<file path="src/rtl/rr_dec_arbiter.sv">
// 8-way round-robin arbiter driving a 3-to-8 decoder select. The grant is held
// until the owner releases it with done or drops its request, or the hold timer expires.
module rr_dec_arbiter #(
  parameter int NREQ     = 8,
  parameter int IDXW     = 3,
  parameter int MAX_HOLD = 15,
  parameter int CNTW     = 4
) (
  input  logic            clk_i,
  input  logic            rst_i,
  input  logic [NREQ-1:0] req_i,
  input  logic            done_i,
  output logic            gnt_en_o,
  output logic [IDXW-1:0] gnt_idx_o,
  output logic [NREQ-1:0] gnt_o,
  output logic            busy_o,
  output logic            timeout_o
);

  typedef enum logic {IDLE, BUSY} state_e;

  state_e            state_q, state_d;
  logic [IDXW-1:0]   ptr_q, ptr_d;
  logic [IDXW-1:0]   idx_q, idx_d;
  logic [CNTW-1:0]   hold_q, hold_d;
  logic              en_q, en_d;
  logic              to_q, to_d;

  logic [IDXW-1:0]   win_idx, cand;
  logic              win_vld;
  logic              rel_ab, rel_c;

  // Walk from the lowest priority back to ptr so the last hit is the first in search order.
  always_comb begin
    win_vld = 1'b0;
    win_idx = '0;
    cand    = '0;
    for (int j = NREQ-1; j >= 0; j--) begin
      cand = ptr_q + IDXW'(j);
      if (req_i[cand]) begin
        win_vld = 1'b1;
        win_idx = cand;
      end
    end
  end

  assign rel_ab = done_i | ~req_i[idx_q];
  assign rel_c  = (MAX_HOLD != 0) && (hold_q == CNTW'(MAX_HOLD-1));

  always_comb begin
    state_d = state_q;
    ptr_d   = ptr_q;
    idx_d   = idx_q;
    hold_d  = hold_q;
    en_d    = en_q;
    to_d    = 1'b0;
    unique case (state_q)
      IDLE: begin
        if (win_vld) begin
          state_d = BUSY;
          idx_d   = win_idx;
          en_d    = 1'b1;
          hold_d  = '0;
        end
      end
      BUSY: begin
        hold_d = (hold_q == '1) ? hold_q : hold_q + 1'b1;
        if (rel_ab || rel_c) begin
          state_d = IDLE;
          en_d    = 1'b0;
          ptr_d   = idx_q + 1'b1;
          // timeout only flags releases the owner did not ask for
          to_d    = rel_c & ~rel_ab;
        end
      end
      default: state_d = IDLE;
    endcase
  end

  always_ff @(posedge clk_i or posedge rst_i) begin
    if (rst_i) begin
      state_q <= IDLE;
      ptr_q   <= '0;
      idx_q   <= '0;
      hold_q  <= '0;
      en_q    <= 1'b0;
      to_q    <= 1'b0;
    end else begin
      state_q <= state_d;
      ptr_q   <= ptr_d;
      idx_q   <= idx_d;
      hold_q  <= hold_d;
      en_q    <= en_d;
      to_q    <= to_d;
    end
  end

  for (genvar i = 0; i < NREQ; i++) begin : g_dec
    assign gnt_o[i] = en_q & (idx_q == IDXW'(i));
  end

  assign gnt_en_o  = en_q;
  assign gnt_idx_o = idx_q;
  assign busy_o    = (state_q == BUSY);
  assign timeout_o = to_q;

endmodule

</file>
<file path="config.mk">
export PLATFORM = ihp-sg13g2
export DESIGN_NAME = rr_dec_arbiter
export DESIGN_NICKNAME = d
export VERILOG_FILES = /design/src/rtl/rr_dec_arbiter.sv
export SDC_FILE = /design/constraint.sdc
export NUM_CORES = 1
export LEC_CHECK = 0
export ABC_CLOCK_PERIOD_IN_PS = 1900
export BUFFER_PORTS_ARGS = -buffer_cell sg13g2_buf_2
export CORE_MARGIN = 20
export CORE_UTILIZATION = 55
export DETAILED_ROUTE_END_ITERATION = 6
export PLACE_DENSITY = 0.73
export SLEW_MARGIN = 20
export SYNTH_ARGS = -nofsm -noshare
export SYNTH_HDL_FRONTEND = slang
export SYNTH_SLANG_ARGS = --single-unit
</file>
<file path="constraint.sdc">
create_clock -name clk_i -period 1.9 [get_ports clk_i]
set_clock_uncertainty 0.15 [all_clocks]
set_input_delay 0.095 -clock clk_i [delete_from_list [all_inputs] [get_ports clk_i]]
set_output_delay 0.095 -clock clk_i [all_outputs]
set_load 0.01 [all_outputs]
</file>
==> flow_summary.json, run 1 <==
{
  "critical-path-slowest-cell": "sg13g2_mux4_1",
  "timing.setup.tns_ns": 0,
  "route.detailed.vias_per_inst": 6.85,
  "p_sw_mw": 1.00,
  "cts.sinks": 13,
  "synth_area_um2": 2980,
  "worst-path-buf-inv": 2,
  "area_delta_synth_final_pct": 9.67,
  "sequentialPowerShare_pct": 26.8,
  "area_share_of_the_largest_cell_type_after_synthesis_pct": 21.4,
  "antenna-diode-count": 0,
  "start_util_pct": 59.7,
  "synth.ff_latch_count": 13,
  "grt_pass1_vias": 1692,
  "grt-ovfl-total": 0,
  "pin_count_of_the_biggest_net_entering_global_routing": 9,
  "ff_to_ff_path_depth": 8,
  "end_kind": "register",
  "static-leakage-power_nw": 123,
  "place_area_um2": 3180,
  "min_period_over_period_pct": 95.1,
  "worst_setup_hold_path_clk_slew_ns": 0.05,
  "cts_buffer_depth": 2,
  "grt_first_pass_wirelength_um": 10600,
  "path_cells": "buf_4 > buf_2 > mux4_1 > mux2_1 > a21o_1 > a21o_1 > a221oi_1 > mux2_1",
  "critical_path.endpoint": "gnt_idx_o[0]",
  "detailed_place_hpwl_um": 5190,
  "tap_cells": 0,
  "die-area_um2": 12900,
  "hold_path.class": "in2async",
  "worst_skew_late_latency_ns": 0.18,
  "use_metal2_pct": 19.2,
  "grt-busiest-layer": "Metal2",
  "antenna_found_initial": 0,
  "relSlewSlack_pct": 87.6,
  "synth.top_cells.by_count": "sg13g2_nor2_1 (23), sg13g2_nand2_1 (18), sg13g2_o21ai_1 (17)",
  "pins_over_their_fanout_limit": 0,
  "timing.fmax_mhz": 553,
  "clock-root-buffer": "sg13g2_buf_4",
  "p_int_mw": 1.46,
  "drive_gt1_share_pct": 15.3,
  "drt_first_pass_iters": 4,
  "status": "finished, final reports clean",
  "die-width_um": 114,
  "cellPowerDensity_nw_per_um2": 752,
  "ir_worst_vdd_mv": 6.12,
  "number_of_cells_on_the_critical_path": 8,
  "floorplan.core_area_um2": 5000,
  "antenna_left": 0,
  "worst-setup-path-type": "reg2reg",
  "comb_power_share_pct": 68.4,
  "netlist_instances": 208,
  "finalWorstSetupSlack_ns": 0.0925,
  "reg2reg_from": "ptr_q[1]",
  "num_rows": 18,
  "finalSetupViolations": 0,
  "h_tree_levels": 1,
  "worstPathMaxFanout": 7,
  "routabilityCongestion": 0.525,
  "hold-worst-slack_ns": 0.0909,
  "fillCellCount": 279,
  "finalHoldViolations": 0,
  "rsz0062_at_grt": "false",
  "period_minus_slack_ns": 1.81,
  "cts-buffers-inserted": 3,
  "chipHeight_um": 114,
  "r2r_slack_ns": 0.09,
  "finish.instance_area_um2": 3270,
  "slowest_delay_ns": 0.30,
  "drtIter0Drc": 161,
  "tightest_slew_ns": 0.311,
  "worst_setup_path_start_kind": "register",
  "port_buffers": 24,
  "mean_instance_size_in_the_synthesized_netlist_um2": 14.3,
  "clock_tree_from_tritoncts": "done",
  "timing.critical_path.required_ns": 1.81,
  "worst_setup_path_startpoint": "ptr_q[1]",
  "max_cap_viol_count": 0,
  "grt_util_all_layers_pct": 7.11,
  "synth.most_common_cell": "sg13g2_nor2_1",
  "worst_r2r_endpoint": "gnt_idx_o[0]",
  "critPathArrivalTime_ns": 1.72,
  "drt_drc_violations_left": 0,
  "finish.net_count": 260,
  "preCtsSetupSlack_ns": 0.0589,
  "clkPwrFrac_pct": 4.8,
  "critical_path.top_delay_family": "multiplexers",
  "power_switching_share_pct": 40.7,
  "yosysUniqueCellTypes": 32,
  "netlist_top_cells_area": "sg13g2_dfrbpq_1 (21%), sg13g2_mux4_1 (17%), sg13g2_mux2_1 (7.3%)",
  "synth_seq_area_share_pct": 21.4,
  "synth.largest_area_cell": "sg13g2_dfrbpq_1",
  "avgRoutedWirePerCell_um": 26.3,
  "final_max_slew_viol_count": 0,
  "ys_dominant_reg_cell": "sg13g2_dfrbpq_1",
  "drt-total-wl_um": 6530,
  "grt_use_metal4_pct": 0.114,
  "via_count": 1700,
  "mappedNetlistNets": 219,
  "yosysWarningCount": 1,
  "ios": 25,
  "metal3_usage_pct": 10.3
}
[through the flow]
step | std cells | total power, mW | util [%]
after detailed placement | 241 | 2.29 | 63.7
after floorplan | 208 | 1.98 | -
after global placement | 241 | 2.23 | 63.7
final | 248 | 2.46 | 65.5
after CTS | 246 | 2.41 | 65.0
after global routing | 248 | 2.62 | 65.5
[kinds of logic (layout without fill, tap and decap cells)]
kind of cell    count (synthesis)  count (layout)  synth area share (%)
simple gates                   87              87                  26.1
compound gates                 47              47                  15.9
buf+inv                        32              72                  10.8
mux                            25              25                  23.9
flops                          13              13                  21.4
xor+xnor                        4               4                  1.95
[how the worst min path moves through the flow]
| stage | slack [ns] | cells after the start | end |
|---|---|---|---|
| 2_1_floorplan | 0.08 | 2 | timeout_o |
| 3_3_place_gp | 0.14 | 3 | timeout_o |
| 3_5_place_dp | 0.15 | 3 | timeout_o |
| 4_1_cts | 0.09 | 2 | ptr_q[0] |
| 5_1_grt | 0.11 | 2 | ptr_q[0] |
| 6_report | 0.09 | 2 | ptr_q[1] |
[registers in the layout (all words and copies together), names as in the netlist]
| name | cells |
|---|---|
| hold_q | 4 |
| gnt_idx_o | 3 |
| ptr_q | 3 |
| busy_o | 1 |
| gnt_en_o | 1 |
| timeout_o | 1 |
[per-layer routing]
layer	routed length (µm)	vias to the layer above
Metal3	2760	70
Metal4	338	0
Metal1	-	845
Metal5	0	-
Metal2	3430	785
[timing repair]
action,CTS,global route
hold buffers,1,0
gates resized for setup,0,3
setup buffers,0,2
endpoints found under the setup margin,0,5
hold endpoints to repair,1,0
[layout by cell type (no fill, tap or decap), types with 2 or more instances in the layout]
cell type / count
sg13g2_buf_2: 29
sg13g2_buf_1: 25
sg13g2_nor2_1: 23
sg13g2_nand2_1: 18
sg13g2_o21ai_1: 17
sg13g2_a21oi_1: 16
sg13g2_mux4_1: 13
sg13g2_inv_1: 12
sg13g2_mux2_1: 12
sg13g2_dfrbpq_1: 11
sg13g2_and2_1: 8
sg13g2_nand2b_1: 7
sg13g2_a21o_1: 6
sg13g2_nor3_1: 6
sg13g2_a22oi_1: 5
sg13g2_nand3b_1: 4
sg13g2_nand3_1: 4
sg13g2_nor4_1: 4
sg13g2_buf_4: 4
sg13g2_xnor2_1: 3
sg13g2_a221oi_1: 3
sg13g2_and4_1: 2
sg13g2_nor2b_1: 2
sg13g2_or2_1: 2
sg13g2_or3_1: 2
sg13g2_and3_1: 2
sg13g2_dfrbpq_2: 2
[power by group through the flow]
stage / Sequential (mW) / Clock [mW] / Combinational [mW]
after CTS: 0.653 / 0.119 / 1.64
after global placement: 0.650 / 0 / 1.58
after floorplan: 0.596 / 0 / 1.38
after detailed placement: 0.657 / 0 / 1.63
final: 0.660 / 0.119 / 1.68
after global routing: 0.670 / 0.130 / 1.82
[cell type report]
cell class | instances | area [µm²] | share of cell area [%]
timing repair buffer | 57 | 499 | 15.3
inverter | 11 | 59.9 | 1.83
multi-input combinational | 163 | 2020 | 61.8
sequential | 13 | 640 | 19.6
clock inverter | 1 | 5.44 | 0.166
clock buffer | 3 | 43.5 | 1.33
(Power assumes the default switching activity.)
==> run 2: changes to the inputs <==
--- a/config.mk
+++ b/config.mk
@@ -9,7 +9,9 @@
 export BUFFER_PORTS_ARGS = -buffer_cell sg13g2_buf_2
 export CORE_MARGIN = 20
 export CORE_UTILIZATION = 55
+export CTS_CLUSTER_DIAMETER = 150
 export DETAILED_ROUTE_END_ITERATION = 6
+export MAX_ROUTING_LAYER = Metal4
 export PLACE_DENSITY = 0.73
 export SLEW_MARGIN = 20
 export SYNTH_ARGS = -nofsm -noshare
==> flow_summary.json, run 2 (synthesis gave the netlist of run 1 again) <==
{
  "status": "finished, final reports clean",
  "drt_first_pass_iters": 4,
  "rsz0062_at_grt": "false",
  "cellPowerDensity_nw_per_um2": 751,
  "worstPathMaxFanout": 7,
  "clkPwrFrac_pct": 4.9,
  "route.detailed.vias_per_inst": 6.83,
  "finalCoreUtilization_pct": 65.5,
  "tightest_slew_ns": 0.310,
  "place.detailed.instances": 241,
  "path_cells": "buf_4 > buf_2 > mux4_1 > mux2_1 > a21o_1 > a21o_1 > a221oi_1 > mux2_1",
  "grt-ovfl-total": 0,
  "pin_count_of_the_biggest_net_entering_global_routing": 9,
  "drt-total-wl_um": 6490,
  "ir_worst_vdd_mv": 6.11,
  "min_period_over_period_pct": 95.2,
  "via_count": 1695,
  "clock-root-buffer": "sg13g2_buf_4",
  "die-area_um2": 12900,
  "finish.net_count": 260,
  "worst_setup_path_start_kind": "register",
  "num_rows": 18,
  "detailed_place_hpwl_um": 5190,
  "routabilityCongestion": 0.650,
  "fillCellCount": 279,
  "worst-path-buf-inv": 2,
  "drt_drc_violations_left": 0,
  "period_minus_slack_ns": 1.81,
  "p_int_mw": 1.46,
  "metal3_usage_pct": 10.3,
  "power_switching_share_pct": 40.6,
  "relSlewSlack_pct": 87.6,
  "avgRoutedWirePerCell_um": 26.2,
  "worst_skew_late_latency_ns": 0.18,
  "slowest_delay_ns": 0.30,
  "critical_path.top_delay_family": "multiplexers",
  "chipHeight_um": 114,
  "grt_util_all_layers_pct": 9.90,
  "tap_cells": 0,
  "final-instance-count-excl-fill": 248,
  "antenna_found_initial": 0,
  "timing.critical_path.required_ns": 1.81,
  "post-layout-total-power_mw": 2.46,
  "grt_first_pass_wirelength_um": 10600,
  "die-width_um": 114,
  "static-leakage-power_nw": 123,
  "grt_pass1_vias": 1693,
  "start_util_pct": 59.7,
  "use_metal2_pct": 19.3,
  "worst_setup_hold_path_clk_slew_ns": 0.05,
  "cts.sinks": 13,
  "finalHoldViolations": 0,
  "drtIter0Drc": 156,
  "drive_gt1_share_pct": 15.3,
  "max_cap_viol_count": 0,
  "cts-buffers-inserted": 3,
  "critical-path-slowest-cell": "sg13g2_mux4_1",
  "hold_path.class": "in2async",
  "h_tree_levels": 1,
  "comb_power_share_pct": 68.4,
  "port_buffers": 24,
  "antenna-diode-count": 0,
  "area_delta_synth_final_pct": 9.67,
  "grt-busiest-layer": "Metal2",
  "sequentialPowerShare_pct": 26.7,
  "antenna_left": 0,
  "floorplan.core_area_um2": 5000,
  "mostFrequentLayoutCell": "sg13g2_buf_2",
  "pins_over_their_fanout_limit": 0,
  "finalSetupViolations": 0,
  "grt_use_metal4_pct": 0,
  "ios": 25,
  "p_sw_uw": 998,
  "regMostFlops": "hold_q",
  "critPathArrivalTime_ns": 1.72,
  "layout_common_cells": "sg13g2_buf_2 (29), sg13g2_buf_1 (25), sg13g2_nor2_1 (23), sg13g2_nand2_1 (18), sg13g2_o21ai_1 (17)",
  "timing.setup.tns_ns": 0,
  "clock_tree_from_tritoncts": "done",
  "end_kind": "register",
  "cts_buffer_depth": 2,
  "worst-setup-path-type": "reg2reg",
  "timing.fmax_mhz": 553,
  "largest_reg_flops": 4,
  "final_max_slew_viol_count": 0
}
==> run 2: final cells by class <==
type | instances | area, µm² | share of cell area, %
sequential | 13 | 640 | 19.6
clock buffer | 3 | 43.5 | 1.33
clock inverter | 1 | 5.44 | 0.166
timing repair buffer | 57 | 499 | 15.3
multi-input combinational | 163 | 2020 | 61.8
inverter | 11 | 59.9 | 1.83
==> run 2: power by group through the flow <==
| stage | Clock (mW) | Sequential (mW) | Combinational (mW) |
|---|---|---|---|
| 2_1_floorplan | 0 | 0.596 | 1.38 |
| 3_3_place_gp | 0 | 0.650 | 1.58 |
| 3_5_place_dp | 0 | 0.657 | 1.63 |
| 4_1_cts | 0.119 | 0.653 | 1.64 |
| 5_1_grt | 0.130 | 0.670 | 1.82 |
| 6_report | 0.120 | 0.657 | 1.68 |
==> run 2: final timing paths <==
path	slack (ns)	endpoint	cells after the start	startpoint
worst max-delay path	0.09	gnt_idx_o[0]	8	ptr_q[1]
worst min-delay path	0.09	ptr_q[1]	2	rst_i
worst max register to register	0.09	gnt_idx_o[0]	8	ptr_q[1]
max in group asynchronous	1.21	gnt_idx_o[1]	3	rst_i
worst min register to register	0.19	gnt_en_o	1	gnt_en_o
min in group clk_i	0.19	gnt_en_o	1	gnt_en_o
==> run 2: per-stage QoR <==
| step | area, µm² | setup WS, ns | hold WS, ns |
|---|---|---|---|
| floorplan | 2980 | 0.322 | 0.0759 |
| global placement | 3180 | 0.0787 | 0.144 |
| detailed placement | 3180 | 0.0589 | 0.155 |
| CTS | 3250 | 0.0386 | 0.0857 |
| global route | 3270 | 0.000836 | 0.107 |
| finish | 3270 | 0.0910 | 0.0885 |
==> run 2: routing by layer <==
layer   up-vias  routed length (µm)
Metal5        -                   0
Metal2      773                3380
Metal1      846                   -
Metal4        0                 368
Metal3       76                2750
==> run 2: what timing repair did <==
action | CTS | global route
endpoints found under the setup margin | 0 | 5
endpoints found under the hold margin | 1 | 0
hold buffers | 1 | 0
setup buffers | 0 | 2
gates resized for setup | 0 | 3
==> run 3: changes to the inputs <==
--- a/config.mk
+++ b/config.mk
@@ -12,7 +12,7 @@
 export CTS_CLUSTER_DIAMETER = 150
 export DETAILED_ROUTE_END_ITERATION = 6
 export MAX_ROUTING_LAYER = Metal4
-export PLACE_DENSITY = 0.73
+export PLACE_DENSITY = 0.76
 export SLEW_MARGIN = 20
 export SYNTH_ARGS = -nofsm -noshare
 export SYNTH_HDL_FRONTEND = slang
==> flow_summary.json, run 3 (synthesis gave the netlist of run 1 again) <==
{
  "antenna-diode-count": 0,
  "drive_gt1_share_pct": 13.9,
  "p_int_mw": 1.45,
  "routabilityCongestion": 0.626,
  "worst_setup_hold_path_clk_slew_ns": 0.06,
  "tap_cells": 0,
  "grt_first_pass_wirelength_um": 10700,
  "worst-path-buf-inv": 1,
  "die-width_um": 114,
  "max_cap_viol_count": 0,
  "pins_over_their_fanout_limit": 0,
  "critical_path.top_delay_family": "compound AO/OA/AOI/OAI gates",
  "layout_common_cells": "sg13g2_buf_2 (25), sg13g2_buf_1 (24), sg13g2_nor2_1 (23), sg13g2_nand2_1 (18), sg13g2_o21ai_1 (17)",
  "worst_skew_late_latency_ns": 0.18,
  "via_count": 1715,
  "hold-worst-slack_ns": 0.107,
  "cellPowerDensity_nw_per_um2": 759,
  "fillCellCount": 252,
  "path_cells": "buf_2 > xor2_1 > mux2_1 > nand4_1 > a21o_1 > a21o_1 > a221oi_1 > mux2_1",
  "worst-setup-path-type": "reg2reg",
  "critical-path-slowest-cell": "sg13g2_dfrbpq_1",
  "ir_worst_vdd_mv": 4.44,
  "finish.instance_area_um2": 3250,
  "metal4WireLength_um": 433,
  "sequentialPowerShare_pct": 26.2,
  "period_minus_slack_ns": 1.78,
  "drt_first_pass_iters": 4,
  "largest_reg_flops": 4,
  "post-layout-total-power_mw": 2.47,
  "worst_setup_path_start_kind": "register",
  "hold_path.class": "in2async",
  "cts_buffer_depth": 2,
  "cts.sinks": 13,
  "mostFrequentLayoutCell": "sg13g2_buf_2",
  "power_switching_share_pct": 41.3,
  "post_cts.repair.setup_buffers": 0,
  "detailroute.wirelength.metal3_um": 2970,
  "timing.critical_path.required_ns": 1.81,
  "port_buffers": 24,
  "detailed_place_hpwl_um": 5420,
  "cts-buffers-inserted": 3,
  "tightest_slew_ns": 0.304,
  "grt-ovfl-total": 0,
  "place.detailed.instances": 239,
  "min_period_over_period_pct": 93.9,
  "floorplan.core_area_um2": 5000,
  "clkPwrFrac_pct": 5.1,
  "regMostFlops": "hold_q",
  "clock_tree_from_tritoncts": "done",
  "rsz0062_at_grt": "false",
  "finalHoldViolations": 0,
  "h_tree_levels": 1,
  "antenna_left": 0,
  "slowest_delay_ns": 0.30,
  "avgRoutedWirePerCell_um": 27.6,
  "pin_count_of_the_biggest_net_entering_global_routing": 9,
  "relSlewSlack_pct": 87.9,
  "drt_drc_violations_left": 0,
  "area_delta_synth_final_pct": 8.94,
  "place_area_um2": 3180,
  "antenna_found_initial": 0,
  "ios": 25,
  "final-instance-count-excl-fill": 244,
  "timing.setup.tns_ns": 0,
  "comb_power_share_pct": 68.7,
  "finalSetupViolations": 0,
  "finish.net_count": 256,
  "critPathArrivalTime_ns": 1.69,
  "register_area_um2": 639,
  "drt-total-wl_um": 6750,
  "status": "finished, final reports clean",
  "num_rows": 18,
  "final_max_slew_viol_count": 0,
  "multi_input_area_um2": 2020,
  "chipHeight_um": 114,
  "drtIter0Drc": 174,
  "grt_util_all_layers_pct": 10.3,
  "clock-root-buffer": "sg13g2_buf_4",
  "worstPathMaxFanout": 8,
  "route.detailed.vias_per_inst": 7.03,
  "end_kind": "register",
  "wl_metal2_um": 3340,
  "timing.fmax_mhz": 560,
  "static-leakage-power_nw": 129,
  "grt_pass1_vias": 1658,
  "start_util_pct": 59.7,
  "p_sw_mw": 1.02,
  "die-area_um2": 12900
}
[run 3: cell count changes in the layout (fill, tap and decap cells not counted), sizes merged]
cell  before  now
buf       59   55
[run 3: layer usage]
| metal | vias up | part of all wire, % | track usage [%] |
|---|---|---|---|
| Metal5 | - | 0 | - |
| Metal4 | 0 | 6.4 | 0.265 |
| Metal1 | 836 | - | - |
| Metal3 | 75 | 44 | 10.7 |
| Metal2 | 804 | 49 | 20.0 |
[run 3: worst paths after layout]
check                      startpoint  slack (ns)      endpoint  cells after the start
hold reg to reg             hold_q[1]        0.20     hold_q[3]                      2
hold / removal                  rst_i        0.11      gnt_en_o                      2
max in group asynchronous       rst_i        1.19  gnt_idx_o[0]                      3
min in group clk_i          hold_q[1]        0.20     hold_q[3]                      2
setup reg to reg             ptr_q[2]        0.12  gnt_idx_o[0]                      8
setup / recovery             ptr_q[2]        0.12  gnt_idx_o[0]                      8
[run 3: layout make-up]
type                            instances  share of cell area (%)
Clock buffer                            3                    1.34
Clock inverter                          1                   0.168
Inverter                               11                    1.84
Multi-Input combinational cell        163                    62.3
Sequential cell                        13                    19.7
Timing Repair Buffer                   53                    14.7
[run 3: metrics by stage]
| stage | setup slack [ns] | utilization, % |
|---|---|---|
| after global routing | 0.0209 | 65.0 |
| after floorplan | 0.322 | - |
| after CTS | 0.120 | 65.0 |
| final | 0.116 | 65.0 |
| after global placement | 0.182 | 63.7 |
| after detailed placement | 0.163 | 63.7 |
[run 3: repair_timing]
action,CTS,global route
hold buffers,1,0
endpoints found under the hold margin,1,0
setup endpoints to repair,0,5
resized for setup,0,1
[run 3: power by group through the flow]
stage	sequential [mW]	combinational [mW]	clock, mW
finish	0.647	1.69	0.126
global route	0.656	1.81	0.139
CTS	0.645	1.66	0.128
detailed placement	0.651	1.65	0
global placement	0.639	1.61	0
floorplan	0.596	1.38	0
[run 3: worst reg2reg max path, delay by kind of cell, from the launching register on]
family / cells / stage delay, ns
xor+xnor: 1 / 0.15
buf+inv: 1 / 0.19
simple gates: 1 / 0.17
mux: 2 / 0.26
flops: 1 / 0.30
compound gates: 3 / 0.44
